<file path="config.mk">
export PLATFORM = ihp-sg13g2
export DESIGN_NAME = pwm_capture
export DESIGN_NICKNAME = d
export VERILOG_FILES = /design/src/rtl/pwm_capture.sv
export SDC_FILE = /design/constraint.sdc
export NUM_CORES = 1
export LEC_CHECK = 0
export ABC_AREA = 0
export CORE_UTILIZATION = 40
export CTS_BUF_LIST = sg13g2_buf_16
export DETAILED_ROUTE_END_ITERATION = 10
export DONT_BUFFER_PORTS = 1
export GPL_ROUTABILITY_DRIVEN = 0
export GPL_TIMING_DRIVEN = 0
export PLACE_DENSITY_LB_ADDON = 0.05
export SYNTH_ARGS = -nofsm -noshare
export SYNTH_HDL_FRONTEND = slang
export SYNTH_SLANG_ARGS = --single-unit
</file>
<file path="constraint.sdc">
create_clock -name i_clk -period 1.83 [get_ports i_clk]
set_clock_uncertainty 0.15 [all_clocks]
set_input_delay 0.366 -clock i_clk [delete_from_list [all_inputs] [get_ports i_clk]]
set_output_delay 0.366 -clock i_clk [all_outputs]
set_load 0.02 [all_outputs]
</file>
<file path="src/rtl/pwm_capture.sv">
// PWM burst measurement: period/high time per pulse, pulse count per burst,
// burst end detected by an idle timeout on the synchronised line.
module pwm_capture #(
    parameter int CNT_W       = 32,
    parameter int TIMES_W     = 16,
    parameter int TIMEOUT_CYC = 1000
) (
    input  logic               i_clk,
    input  logic               i_rst_n,
    input  logic               i_en,
    input  logic               i_pwm,
    output logic [CNT_W-1:0]   o_period,
    output logic [CNT_W-1:0]   o_high,
    output logic               o_meas_vld,
    output logic [TIMES_W-1:0] o_times,
    output logic               o_done,
    output logic               o_busy,
    output logic               o_ovf
);

    typedef enum logic [1:0] {
        IDLE,
        ARMED,
        MEAS
    } state_t;

    localparam logic [CNT_W-1:0]   CNT_MAX  = '1;
    localparam logic [TIMES_W-1:0] PUL_MAX  = '1;
    localparam logic [CNT_W-1:0]   IDLE_END = CNT_W'(TIMEOUT_CYC - 1);

    logic s1;
    logic s2;
    logic s3;
    logic rise;
    logic fall;

    state_t             state;
    logic [CNT_W-1:0]   cnt;
    logic [CNT_W-1:0]   high_tmp;
    logic [CNT_W-1:0]   idle;
    logic [TIMES_W-1:0] pulses;

    always_ff @(posedge i_clk) begin
        if (!i_rst_n) begin
            s1 <= 1'b0;
            s2 <= 1'b0;
            s3 <= 1'b0;
        end else begin
            s1 <= i_pwm;
            s2 <= s1;
            s3 <= s2;
        end
    end

    assign rise = s2 & ~s3;
    assign fall = ~s2 & s3;

    always_ff @(posedge i_clk) begin
        if (!i_rst_n) begin
            state      <= IDLE;
            cnt        <= '0;
            high_tmp   <= '0;
            idle       <= '0;
            pulses     <= '0;
            o_period   <= '0;
            o_high     <= '0;
            o_meas_vld <= 1'b0;
            o_times    <= '0;
            o_done     <= 1'b0;
            o_busy     <= 1'b0;
            o_ovf      <= 1'b0;
        end else begin
            o_meas_vld <= 1'b0;
            o_done     <= 1'b0;
            if (!i_en) begin
                state  <= IDLE;
                o_busy <= 1'b0;
            end else begin
                case (state)
                    IDLE: begin
                        state <= ARMED;
                        o_ovf <= 1'b0;
                    end
                    ARMED: begin
                        if (rise) begin
                            state  <= MEAS;
                            cnt    <= CNT_W'(1);
                            pulses <= TIMES_W'(1);
                            idle   <= '0;
                            o_busy <= 1'b1;
                        end
                    end
                    MEAS: begin
                        if (cnt == CNT_MAX) o_ovf <= 1'b1;
                        else                cnt   <= cnt + 1'b1;
                        if (rise) begin
                            o_period   <= cnt;
                            o_high     <= high_tmp;
                            o_meas_vld <= 1'b1;
                            cnt        <= CNT_W'(1);
                            if (pulses == PUL_MAX) o_ovf  <= 1'b1;
                            else                   pulses <= pulses + 1'b1;
                        end
                        if (fall) high_tmp <= cnt;
                        // an edge coinciding with the timeout keeps the burst alive
                        if (rise | fall) begin
                            idle <= '0;
                        end else if (idle == IDLE_END) begin
                            o_times <= pulses;
                            o_done  <= 1'b1;
                            o_busy  <= 1'b0;
                            state   <= ARMED;
                        end else begin
                            idle <= idle + 1'b1;
                        end
                    end
                    default: state <= IDLE;
                endcase
            end
        end
    end

endmodule

</file>
# Word-level counts from Yosys, hierarchy flattened
# Index checks and enable logic that the tools add are counted.
[word_totals] regBits=201 in_bits=4 wordCells=80
[classes] addsub=3 eq_ne=12 mux=26 bitwise=9 n_reduce_logical=15
[op_table] op="$mux 32" n=6
[op_table] op="$pmux 32 s2" n=2
[op_table] op="$add 32x1->32 const B" n=2
[op_table] op="$mux 16" n=3
[op_table] op="$eq 32x10->1 const B" n=1
[op_table] op="$eq 32x32->1 const B" n=1
[op_table] op="$pmux 16 s2" n=1
[op_table] op="$add 16x1->16 const B" n=1
[op_table] op="$eq 16x16->1 const B" n=1
[op_table] op="$reduce_and 4->1" n=4
[op_table] op="$reduce_and 3->1" n=4
[op_table] op="$ne 2x2->1 const B" n=5
[op_table] op="$mux 1" n=8
[op_table] op="$mux 2" n=3
[op_table] op="$ne 3x3->1 const B" n=2
[op_table] op="$not 1->1" n=6
[op_table] op="$pmux 2 s3" n=1
[op_table] op="$reduce_and 5->1" n=1
[op_table] op="$pmux 1 s2" n=2
[op_table] op="$reduce_and 2->1" n=2
[op_table] op="$reduce_bool 2->1" n=2
[op_table] op="$reduce_or 4->1" n=1
[op_table] op="$and 1x1->1" n=2
[op_table] op="$eq 2x1->1 const B" n=1
[op_table] op="other kinds (3)" n=3

# Longest topological paths before layout
# Gate-level depths: netlist of the first run.
[depth] ltp_word=5 ltp_mapped=10 depth_no_buf=5

# Least setup slack after synthesis of the first run
# OpenSTA, ideal clock, no wires.
[synth_path] path_type="input to register" start="in i_rst_n" end="reg o_times[10]" arrival_time_ns=1.225 required_time_ns=1.559 setup_slack_ns=0.334 cell_stages=8 cell_sequence="buf_1 and2_1 buf_1 nand2_1 nor4_2 buf_8 a21oi_2 a21oi_2"
[synth_lines] item="start, declared" line="9" source="input logic i_rst_n,"
[synth_lines] item="end signal, assigned" line="109" source="o_times <= pulses;"
[synth_lines] item="end, declared" line="15" source="output logic [TIMES_W-1:0] o_times,"

# Final worst setup path of the first run
[layout_path] start="in i_rst_n" end="reg cnt[4]"
[layout_lines] item="end signal, assigned" line="95" source="else cnt <= cnt + 1'b1;"
[layout_lines] item="end, declared" line="38" source="logic [CNT_W-1:0] cnt;"
# No word-level cell between the ends.

==> impl_results.md, run 1 <==
- Mux cell area share after synthesis: 1.42%
- Starting Density: between 40% and 50%
- Number of remaining DRC errors: 0
- CTS tree: done
- Chip width: 254 um
- Layout cell share with drive strength beyond 1: between 10% and 20%
- # rows: 57
- Clock transition at path regs: 0.03 ns
- Post-Syn Area: ~0.019 mm2
- Syn Inst Count: 1187
- H-tree levels: 2
- Simple-gate share of the synthesized area: about a quarter
- First-pass GRT wire length: approximately 64 mm
- Post-DR vias/cell: approximately 5.9
- Synth top area cells: dfrbpq_1 51%, nand2_1 7.8%, a21oi_1 7.0%
- Crit start category: primary input
- Largest net degree at the start of global routing: 9
- Final min period: 1.77 ns
- Hold slack: roughly 0.052 ns
- Ant. Diodes: 0
- CTS buffer count: 31
- Total grt overflow: 0
- Final setup violation count: 0
- Largest family of logic cells by synthesized area: simple AND/OR/NAND/NOR gates
- PortBufs: 0
- Syn avg cell area: roughly 16 um2
- Placed Cells: 1458
- Lkg Pwr: between 1500 and 2000 nW
- Post-DP Area: 0.0211 mm2
- Vias in the first global route: 9014
- Tot Pwr: around 10 mW
- CP arrival: between 1.5 and 2 ns
- R2R setup slack: roughly 0.08 ns
- Die area: around 0.064 mm2
- Post-route cell area: 0.0232 mm2
- Total track usage: 8.47%
- Metal2 WL: around 22 mm
- Final HPWL DP: roughly 32 mm
- TAP cells: 0
- CP max-delay cell: buf_4
- Min-delay src: i_pwm
- CTS Root Cell: buf_16
- RR Endpoint: cnt[22]$_SDFFE_PN0P_
- Fmax: ~570 MHz
- PD cells: approximately 440 mW/mm2
- Top fanout value on the critical path: 8
- CTS sink cnt: around 200
- Top cells by count, synth: 207 x nand2_1, 201 x dfrbpq_1, 147 x a21oi_1, 62 x inv_1, 58 x buf_1
- Initial antenna violation count: 0
- Compound-Gate Fraction of Synth Area: approximately an eighth
- Antenna viol nets, final: 0
- WL Metal4: approximately 1.5 mm
- Hold Path Depth: 1
- Synth cell types: 37
- Max-fanout violation count: 0
- Seq/Total Area, Yosys: between 50% and 60%
- Core area: 0.0471 mm2
- CP cell instances: buf_1 -> buf_2 -> inv_1 -> buf_1 -> buf_4 -> buf_2 -> buf_4 -> buf_1 -> buf_4 -> a221oi_1
- Slew @ Worst Pin: approximately 0.39 ns
- Metal3 WL: between 15 and 20 mm
- # IOs: about 90
- Most common cell in the netlist: nand2_1
- Post-Route Setup TNS: 0 ns
- Nature of the critical path endpoint: register
- XOR/XNOR share of the synthesized area: less than 1%
- Relative slew slack: a little over four fifths
- Slowest cell delay on critical path: between 0.15 and 0.2 ns
- Final Hold Vio Count: 0
- Worst r2r src: cnt[0]$_SDFFE_PN0P_
- Flops & latches, synth: 201
- Synth-to-Final Area Change: 21.2%
- Status: finished, final reports clean
- Final nets: 1524
- YS warnings: 1
- WL/cell: between 20 and 30 um
- DRT Pass-1 Iters: 4
- CP required: 1.80 ns
- Clock Latency Late Sink: around 0.25 ns
- Yosys top cell area share: ~51%
- Critical path type: primary input to register
- Routed WL: 42.5 mm
- Die Ht: approximately 250 um
- Hold path endpoint: s1$_SDFF_PN0_
- Max-slew violation count: 0
- Initial DRC count: 467
- Total number of vias: between 9000 and 10000
- Maximum clock path buffer count: 3
- Top_reg_cell synth: dfrbpq_1
- Hold buffers post-CTS: 0
- Worst hold path type: primary input to register
- Leading area contributor after synthesis: dfrbpq_1
- VDD IR-drop max: between 10 and 15 mV
- Post-Layout Cell Count: ~1500
- R2r worst-path depth: 11
- Max Cap Violations: 0
- Fin crit share: a little over nine tenths
-- routing by layer --
metal   share of wire, %  track usage, %
Metal2                52            20.8
Metal3                44            13.6
Metal4               3.6           0.168
Metal5                 0               0
-- state kept, by name (all words and copies together), names as in the netlist, 2 cells and up --
register  flops
cnt          32
o_times      16
high_tmp     32
state         2
o_high       32
pulses       16
o_period     32
idle         32
-- area by class of cell --
class	instances	area (um2)
fill	2771	23800
sequential	201	9850
multi-input combinational	801	7800
clock buffer	34	1540
tie	201	1460
buffer	121	1250
timing repair buffer	101	983
inverter	62	337
clock inverter	1	5.44
-- cells by family after synthesis --
group	Yosys count
muxes	15
xor gates and xnor gates	9
and+or+nand+nor	539
AOI/OAI and AO/OA	238
other	1
DFF	201
buffers and inverters	184
-- through the flow --
stage | worst slack [ns] | utilization, %
floorplan | 0.334 | -
detailed placement | -0.673 | 44.9
CTS | 0.00191 | 48.7
global placement | -0.240 | 43.8
global route | -0.00310 | 49.3
finish | 0.0644 | 49.3
-- power breakdown --
group          switching (mW)  internal (mW)
Clock                    1.38           2.70
Combinational           0.161         0.0521
Sequential            0.00777           5.97
-- critical path: cells and delay by family --
kind / cells / cell delay [ns]
buf+inv: 9 / 1.32
compound gates: 1 / 0.05
-- worst max path at each step --
stage / slack [ns] / to / cells past startpoint / start
3_3_place_gp: -0.24 / o_period[25]$_SDFFE_PN0P_ / 6 / i_rst_n
3_5_place_dp: -0.67 / pulses[8]$_SDFFE_PN0P_ / 10 / i_rst_n
4_1_cts: 0.002 / o_period[11]$_SDFFE_PN0P_ / 12 / state[1]$_SDFFE_PN0P_
2_1_floorplan: 0.33 / o_times[10]$_SDFFE_PN0P_ / 8 / i_rst_n
5_1_grt: -0.003 / idle[5]$_SDFFE_PN0P_ / 12 / s2$_SDFF_PN0_
6_report: 0.06 / cnt[4]$_SDFFE_PN0P_ / 10 / i_rst_n
-- timing repair --
action                     CTS  global route
setup endpoints to repair  139           146
pin swaps                    7             7
setup buffers                8            22
gates resized for setup     38            41
-- cell usage in the layout, fill, tap and decap left out, drive strengths merged, types with 8 or more instances in the layout --
cell / synthesis / final
a21o: 8 / 8
a21oi: 170 / 170
a221oi: 10 / 10
and2: 23 / 23
and3: 13 / 13
and4: 19 / 19
buf: 122 / 256
dfrbpq: 201 / 201
inv: 62 / 63
mux2: 15 / 15
nand2: 208 / 208
nand2b: 39 / 39
nand3: 47 / 47
nand4: 43 / 43
nor2: 32 / 32
nor3: 58 / 58
nor4: 24 / 24
o21ai: 43 / 43
or3: 13 / 13
tiehi: 1 / 201
(Power assumes the default switching activity.)
==> inputs of run 2 (changes only) <==
Clock period 1.83 ns to 2 ns, I/O delays scaled along.
==> run 2 against run 1 <==
Effect of this change:
- global-route usage about the same
- utilization shrank 0.91 points
- wire length decreased by 1.3%
- worst setup slack improved by 0.0017 ns
- critical path depth rose by 1
- largest power group unchanged
==> impl_results.md, run 2 (same netlist as run 1, synthesis figures left out) <==
- Slowest cell delay on critical path: 0.22 ns (+0.04 ns)
- Max Cap Violations: 0 (unchanged)
- Final HPWL DP: 32.5 mm (unchanged)
- PortBufs: 0 (unchanged)
- Cell family with most CP delay: buffers and inverters
- Max-slew violation count: 0 (unchanged)
- Final nets: 1500 (-1.6%)
- CP Buf/Inv Count: 7 (-2)
- Ant. Diodes: 0 (unchanged)
- Vias in the first global route: 8996 (-0.20%)
- Die area: 0.0644 mm2 (unchanged)
- Largest net degree at the start of global routing: 9 (unchanged)
- Clock Latency Late Sink: 0.25 ns (about the same)
- Antenna viol nets, final: 0 (unchanged)
- CTS Root Cell: buf_16
- R2R setup slack: 0.07 ns (about the same)
- Post-Route Setup TNS: 0 ns (unchanged)
- Worst hold path type: primary input to register
- Fmax: roughly 520 MHz
- Top fanout value on the critical path: 8 (unchanged)
- Layout cell share with drive strength beyond 1: 10.7% (-2.4 points)
- WP depth: 11 (+1)
- Hold slack: 0.0853 ns (+0.0334 ns)
- Final Hold Vio Count: 0 (unchanged)
- Slew @ Worst Pin: 0.393 ns (+0.00495 ns)
- Internal power: 7.97 mW (-8.6%)
- Initial DRC count: 399 (-15%)
- Maximum clock path buffer count: 3 (unchanged)
- Total grt overflow: 0 (unchanged)
- Critical path type: register to register
- RSZ-0062 raised after global routing: false
- Max-fanout violation count: 0 (unchanged)
- Starting Density: 40.7% (unchanged)
- H-tree levels: 2 (unchanged)
- Metal4 Use GR: 0.141% (-0.027 points)
- Lkg Pwr: 1620 nW (+1.2%)
- Die Ht: 254 um (unchanged)
- Switching portion of total power: 15.1% (-0.038 points)
- Metal2 GRT Util: 20.7% (-0.11 points)
- DRT Pass-1 Iters: 4 (unchanged)
- R2r worst-path depth: 11 (unchanged)
- WL/cell: 28.0 um (+0.24%)
- CP arrival: 1.89 ns (+0.16 ns)
- Routed WL: 42.0 mm (-1.3%)
- CTS tree: done
- Peak-usage layer in the global routing report: Metal2
- Nature of the critical path endpoint: register
- PD cells: 412 mW/mm2 (-6.9%)
- # rows: 57 (unchanged)
- Post-DR vias/cell: 5.93 (+0.17%)
- CP required: 1.96 ns (+0.16 ns)
- Final setup violation count: 0 (unchanged)
- Core area: 0.0471 mm2 (unchanged)
- Grt Metal3 use: 13.6% (-0.016 points)
- Status: finished, final reports clean
- Hold buffers post-CTS: 0 (unchanged)
- Total track usage: 8.43% (-0.036 points)
- Comb power frac: 1.9% (-0.2 points)
- CP max-delay cell: buf_1
- TAP cells: 0 (unchanged)
- Initial antenna violation count: 0 (unchanged)
- CTS buffer count: 31 (unchanged)
- Most common cell after layout, fill and taps aside: nand2_1
- Number of remaining DRC errors: 0 (unchanged)
- # IOs: 88 (unchanged)
- Synth-to-Final Area Change: 19.0%
- Sequential share of power: 58.3% (about the same)
- Sw power: 1.41 mW (-8.9%)
- Worst path most repeated cell: buf_2
- Commonest non-fill, non-tap cells in the layout: 206 x nand2_1, 201 x dfrbpq_1, 201 x tiehi
- Fin crit share: a little over nine tenths
- Launch point of the worst path: state[0]$_SDFFE_PN0P_
- VDD IR-drop max: 16.2 mV (+9.1%)
- Min-delay src: i_pwm
- Clock transition at path regs: 0.03 ns (about the same)
- Worst r2r src: state[0]$_SDFFE_PN0P_
- First-pass GRT wire length: 63.3 mm (-0.50%)
- CTS sink cnt: 201 (unchanged)
- Relative slew slack: 84.3% (-0.20 points)
- Final min period: a little under 2 ns
- CP cell instances: buf_2 -> nand2b_1 -> buf_2 -> buf_2 -> nor2_1 -> buf_1 -> buf_2 -> buf_2 -> buf_1 -> nand4_1 -> a221oi_1
- Crit start category: register
- Hold Path Depth: 1 (unchanged)
- Clock share of power: 39.8% (about the same)
- Chip width: 254 um (unchanged)
- Total number of vias: 8884 (-1.4%)
run 2: cell count changes in the layout (fill, tap and decap cells not counted), sizes merged:
cell,delta
buf,-24
run 2: area by class of cell:
class	instances	area [um2]
buffer	122	1230
inverter	62	337
sequential	201	9850
clock inverter	1	5.44
fill	2790	24300
tie	201	1460
clock buffer	34	1540
multi-input combinational	801	7750
timing repair buffer	76	613
run 2: path summary, 6_finish.rpt:
path | to
worst min register to register | s2$_SDFF_PN0_
worst min-delay path | s1$_SDFF_PN0_
worst max-delay path | cnt[4]$_SDFFE_PN0P_
worst max register to register | cnt[4]$_SDFFE_PN0P_
run 2: power groups by stage:
| stage | logic (mW) | registers [mW] | clock network [mW] |
|---|---|---|---|
| 3_5_place_dp | 0.176 | 5.51 | 0 |
| 5_1_grt | 0.206 | 5.47 | 3.94 |
| 3_3_place_gp | 0.159 | 5.51 | 0 |
| 4_1_cts | 0.177 | 5.47 | 3.79 |
| 6_report | 0.182 | 5.47 | 3.74 |
| 2_1_floorplan | 0.114 | 5.51 | 0 |
run 2: repair_timing:
| action | 4_1_cts | 5_1_grt |
|---|---|---|
| setup buffers | 4 | 1 |
| resized for setup | 11 | 14 |
| setup endpoints to repair | 70 | 108 |
| pin swaps | 2 | 1 |
run 2: metal layers:
metal / vias to the layer above / routed length [um]
Metal1: 4651 / -
Metal5: - / 0
Metal3: 171 / 18800
Metal4: 0 / 1160
Metal2: 4062 / 22000
run 2: stage by stage:
stage	instance area, um2	std cells	power (mW)	setup WS, ns	utilization [%]
final	22800	1498	9.39	0.0661	48.4
after global placement	20600	1387	5.67	-0.104	43.8
after floorplan	20600	1387	5.62	0.470	-
after CTS	22700	1497	9.43	0.0110	48.3
after detailed placement	21100	1458	5.69	-0.537	44.9
after global routing	22800	1498	9.61	0.000954	48.4
run 2: worst register-to-register path, delay by kind of cell, from the launching register on:
| kind | cells | stage delay, ns |
|---|---|---|
| buffers and inverters | 7 | 0.99 |
| and+or+nand+nor | 3 | 0.33 |
| AOI/OAI and AO/OA | 1 | 0.16 |
| DFF | 1 | 0.17 |
==> inputs of run 3 (changes only) <==
Settings changed: GPL_ROUTABILITY_DRIVEN 0 to unset.
Clock period 2 ns to 1.9 ns, I/O delays scaled along.
==> run 3 against run 2 <==
Effect of this change:
- hold slack got worse by 0.019 ns
- cell count rose by 0.47%
- global-route usage hardly changed
- final area grew 0.71%
- clock-buffer cell count did not move
- critical path type unchanged
==> impl_results.md, run 3 (same netlist as run 1, synthesis figures left out) <==
- Status: finished, final reports clean
- Peak-usage layer in the global routing report: Metal2
- Final nets: 1507 (+0.47%)
- Top fanout value on the critical path: 8 (unchanged)
- Placed Cells: 1458 (unchanged)
- Number of remaining DRC errors: 0 (unchanged)
- Sw power: 1.49 mW (+5.3%)
- Routed WL: 42.2 mm (+0.58%)
- Maximum clock path buffer count: 3 (unchanged)
- Relative slew slack: 83.3% (-1.1 points)
- Initial antenna violation count: 0 (unchanged)
- CP required: 1.87 ns (-0.09 ns)
- Metal2 GRT Util: 20.7% (+0.027 points)
- Sequential Area: 0.00985 mm2 (unchanged)
- CTS sink cnt: 201 (unchanged)
- Final min period: 1.83 ns (-0.0993 ns)
- Crit start category: register
- Worst hold path type: primary input to register
- Post-DP Area: 0.0211 mm2 (unchanged)
- Comb power frac: 2.0% (about the same)
- CTS Root Cell: buf_16
- Filler cells: 2796 (+0.22%)
- CTS tree: done
- First-pass GRT wire length: 63.5 mm (+0.23%)
- Vias in the first global route: 9010 (+0.16%)
- Ant. Diodes: 0 (unchanged)
- Max-fanout violation count: 0 (unchanged)
- Sequential share of power: 58.2% (about the same)
- Launch point of the worst path: cnt[0]$_SDFFE_PN0P_
- PortBufs: 0 (unchanged)
- Largest net degree at the start of global routing: 9 (unchanged)
- Final setup violation count: 0 (unchanged)
- Total track usage: 8.45% (+0.021 points)
- CTS buffer count: 31 (unchanged)
- Tot Pwr: 9.89 mW (+5.3%)
- Hold buffers post-CTS: 0 (unchanged)
- PD cells: 431 mW/mm2 (+4.6%)
- Die Ht: 254 um (unchanged)
- Core area: 0.0471 mm2 (unchanged)
- Worst path most repeated cell: buf_4
- Most common cell after layout, fill and taps aside: nand2_1
- Die area: 0.0644 mm2 (unchanged)
- Starting Density: 40.7% (unchanged)
- CP arrival: 1.81 ns (-0.08 ns)
- Final Hold Vio Count: 0 (unchanged)
- Switching portion of total power: 15.1% (about the same)
- Worst r2r src: cnt[0]$_SDFFE_PN0P_
- # IOs: 88 (unchanged)
- Fin crit share: 96.6% (-0.14 points)
- WL/cell: 28.0 um (+0.11%)
- R2R setup slack: 0.07 ns (about the same)
- Routability Congestion: between 0.4 and 0.5
- Min-delay src: i_pwm
- Total grt overflow: 0 (unchanged)
- Slew @ Worst Pin: 0.419 ns (+0.0264 ns)
- TAP cells: 0 (unchanged)
- Total number of vias: 8964 (+0.90%)
- Antenna viol nets, final: 0 (unchanged)
- Lkg Pwr: 1610 nW (-0.61%)
- Final HPWL DP: 32.5 mm (unchanged)
- Clock transition at path regs: 0.03 ns (about the same)
- CP max-delay cell: dfrbpq_1
- Nature of the critical path endpoint: register
- Slowest cell delay on critical path: 0.17 ns (-0.05 ns)
- Layout cell share with drive strength beyond 1: 12.0% (+1.2 points)
- Chip width: 254 um (unchanged)
- Initial DRC count: 397 (-0.50%)
- Metal4 Use GR: 0.188% (+0.047 points)
- Multi-input combinational cell area: 0.00778 mm2 (+0.33%)
- Internal power: 8.39 mW (+5.3%)
- Post-Layout Cell Count: 1505 (+0.47%)
- Fmax: 545 MHz (+5.4%)
- Synth-to-Final Area Change: 19.8%
- Post-route cell area: 0.0230 mm2 (+0.71%)
- CP cell instances: buf_2 -> buf_8 -> and4_1 -> buf_4 -> and4_1 -> buf_2 -> buf_4 -> buf_8 -> buf_4 -> and3_1 -> nand4_1 -> a21oi_1
- Grt Metal3 use: 13.6% (+0.016 points)
- H-tree levels: 2 (unchanged)
- Max Cap Violations: 0 (unchanged)
- VDD IR-drop max: 17.2 mV (+6.0%)
- # rows: 57 (unchanged)
- Post-DR vias/cell: 5.96 (+0.43%)
- Commonest non-fill, non-tap cells in the layout: 206 x nand2_1, 201 x dfrbpq_1, 201 x tiehi
- Clock Latency Late Sink: 0.25 ns (about the same)
- Clock share of power: 39.8% (about the same)
- Critical path type: register to register
- Max-slew violation count: 0 (unchanged)
- DRT Pass-1 Iters: 5 (+1)
- Post-Route Setup TNS: 0 ns (unchanged)
==> run 3: cell types whose count changed in the layout (fill, tap and decap cells not counted), sizes merged <==
cell,previous run,this run
buf,232,239
==> run 3: worst max-delay path: cells and delay by family, from the launching register on <==
kind,cells,cell delay [ns]
AOI/OAI and AO/OA,1,0.10
buffers and inverters,7,0.71
DFF,1,0.17
and+or+nand+nor,4,0.57
==> run 3: final timing paths <==
path              cells past startpoint                   end
setup / recovery                     12  cnt[22]$_SDFFE_PN0P_
hold / removal                        1         s1$_SDFF_PN0_
setup reg to reg                     12  cnt[22]$_SDFFE_PN0P_
hold reg to reg                       1         s2$_SDFF_PN0_
==> run 3: per-layer routing <==
layer,wire [um],vias to the layer above
Metal1,-,4657
Metal2,21700,4095
Metal3,18800,208
Metal4,1610,4
Metal5,53,-
==> run 3: repair_timing <==
action / 4_1_cts / 5_1_grt
pin swaps: 4 / 6
setup buffers: 5 / 7
endpoints found under the setup margin: 102 / 117
gates cloned: 0 / 0
resized for setup: 24 / 27
==> run 3: power groups by stage <==
stage                     Clock (mW)  Combinational, mW  Sequential [mW]
final                           3.93              0.196             5.76
after global routing            4.15              0.222             5.75
after CTS                       3.99              0.187             5.75
after detailed placement           0              0.185             5.80
after global placement             0              0.167             5.80
after floorplan                    0              0.120             5.80
==> run 3: cell type report <==
cell class / count / share of cell area [%]
multi-input cells: 801 / 33.9
tie cells: 201 / 6.36
repair buffers: 83 / 3.20
clock buffers: 34 / 6.72
inverters: 62 / 1.47
flip-flops and latches: 201 / 42.9
clock inverters: 1 / 0.0237
plain buffers: 122 / 5.44
==> run 3: stage by stage <==
| stage | setup WS, ns | hold slack, ns | utilization, % |
|---|---|---|---|
| floorplan | 0.390 | 0.0990 | - |
| global placement | -0.184 | 0.103 | 43.8 |
| detailed placement | -0.617 | 0.103 | 44.9 |
| CTS | 0.00665 | 0.0384 | 48.4 |
| global route | -0.0184 | 0.0334 | 48.8 |
| finish | 0.0654 | 0.0665 | 48.8 |
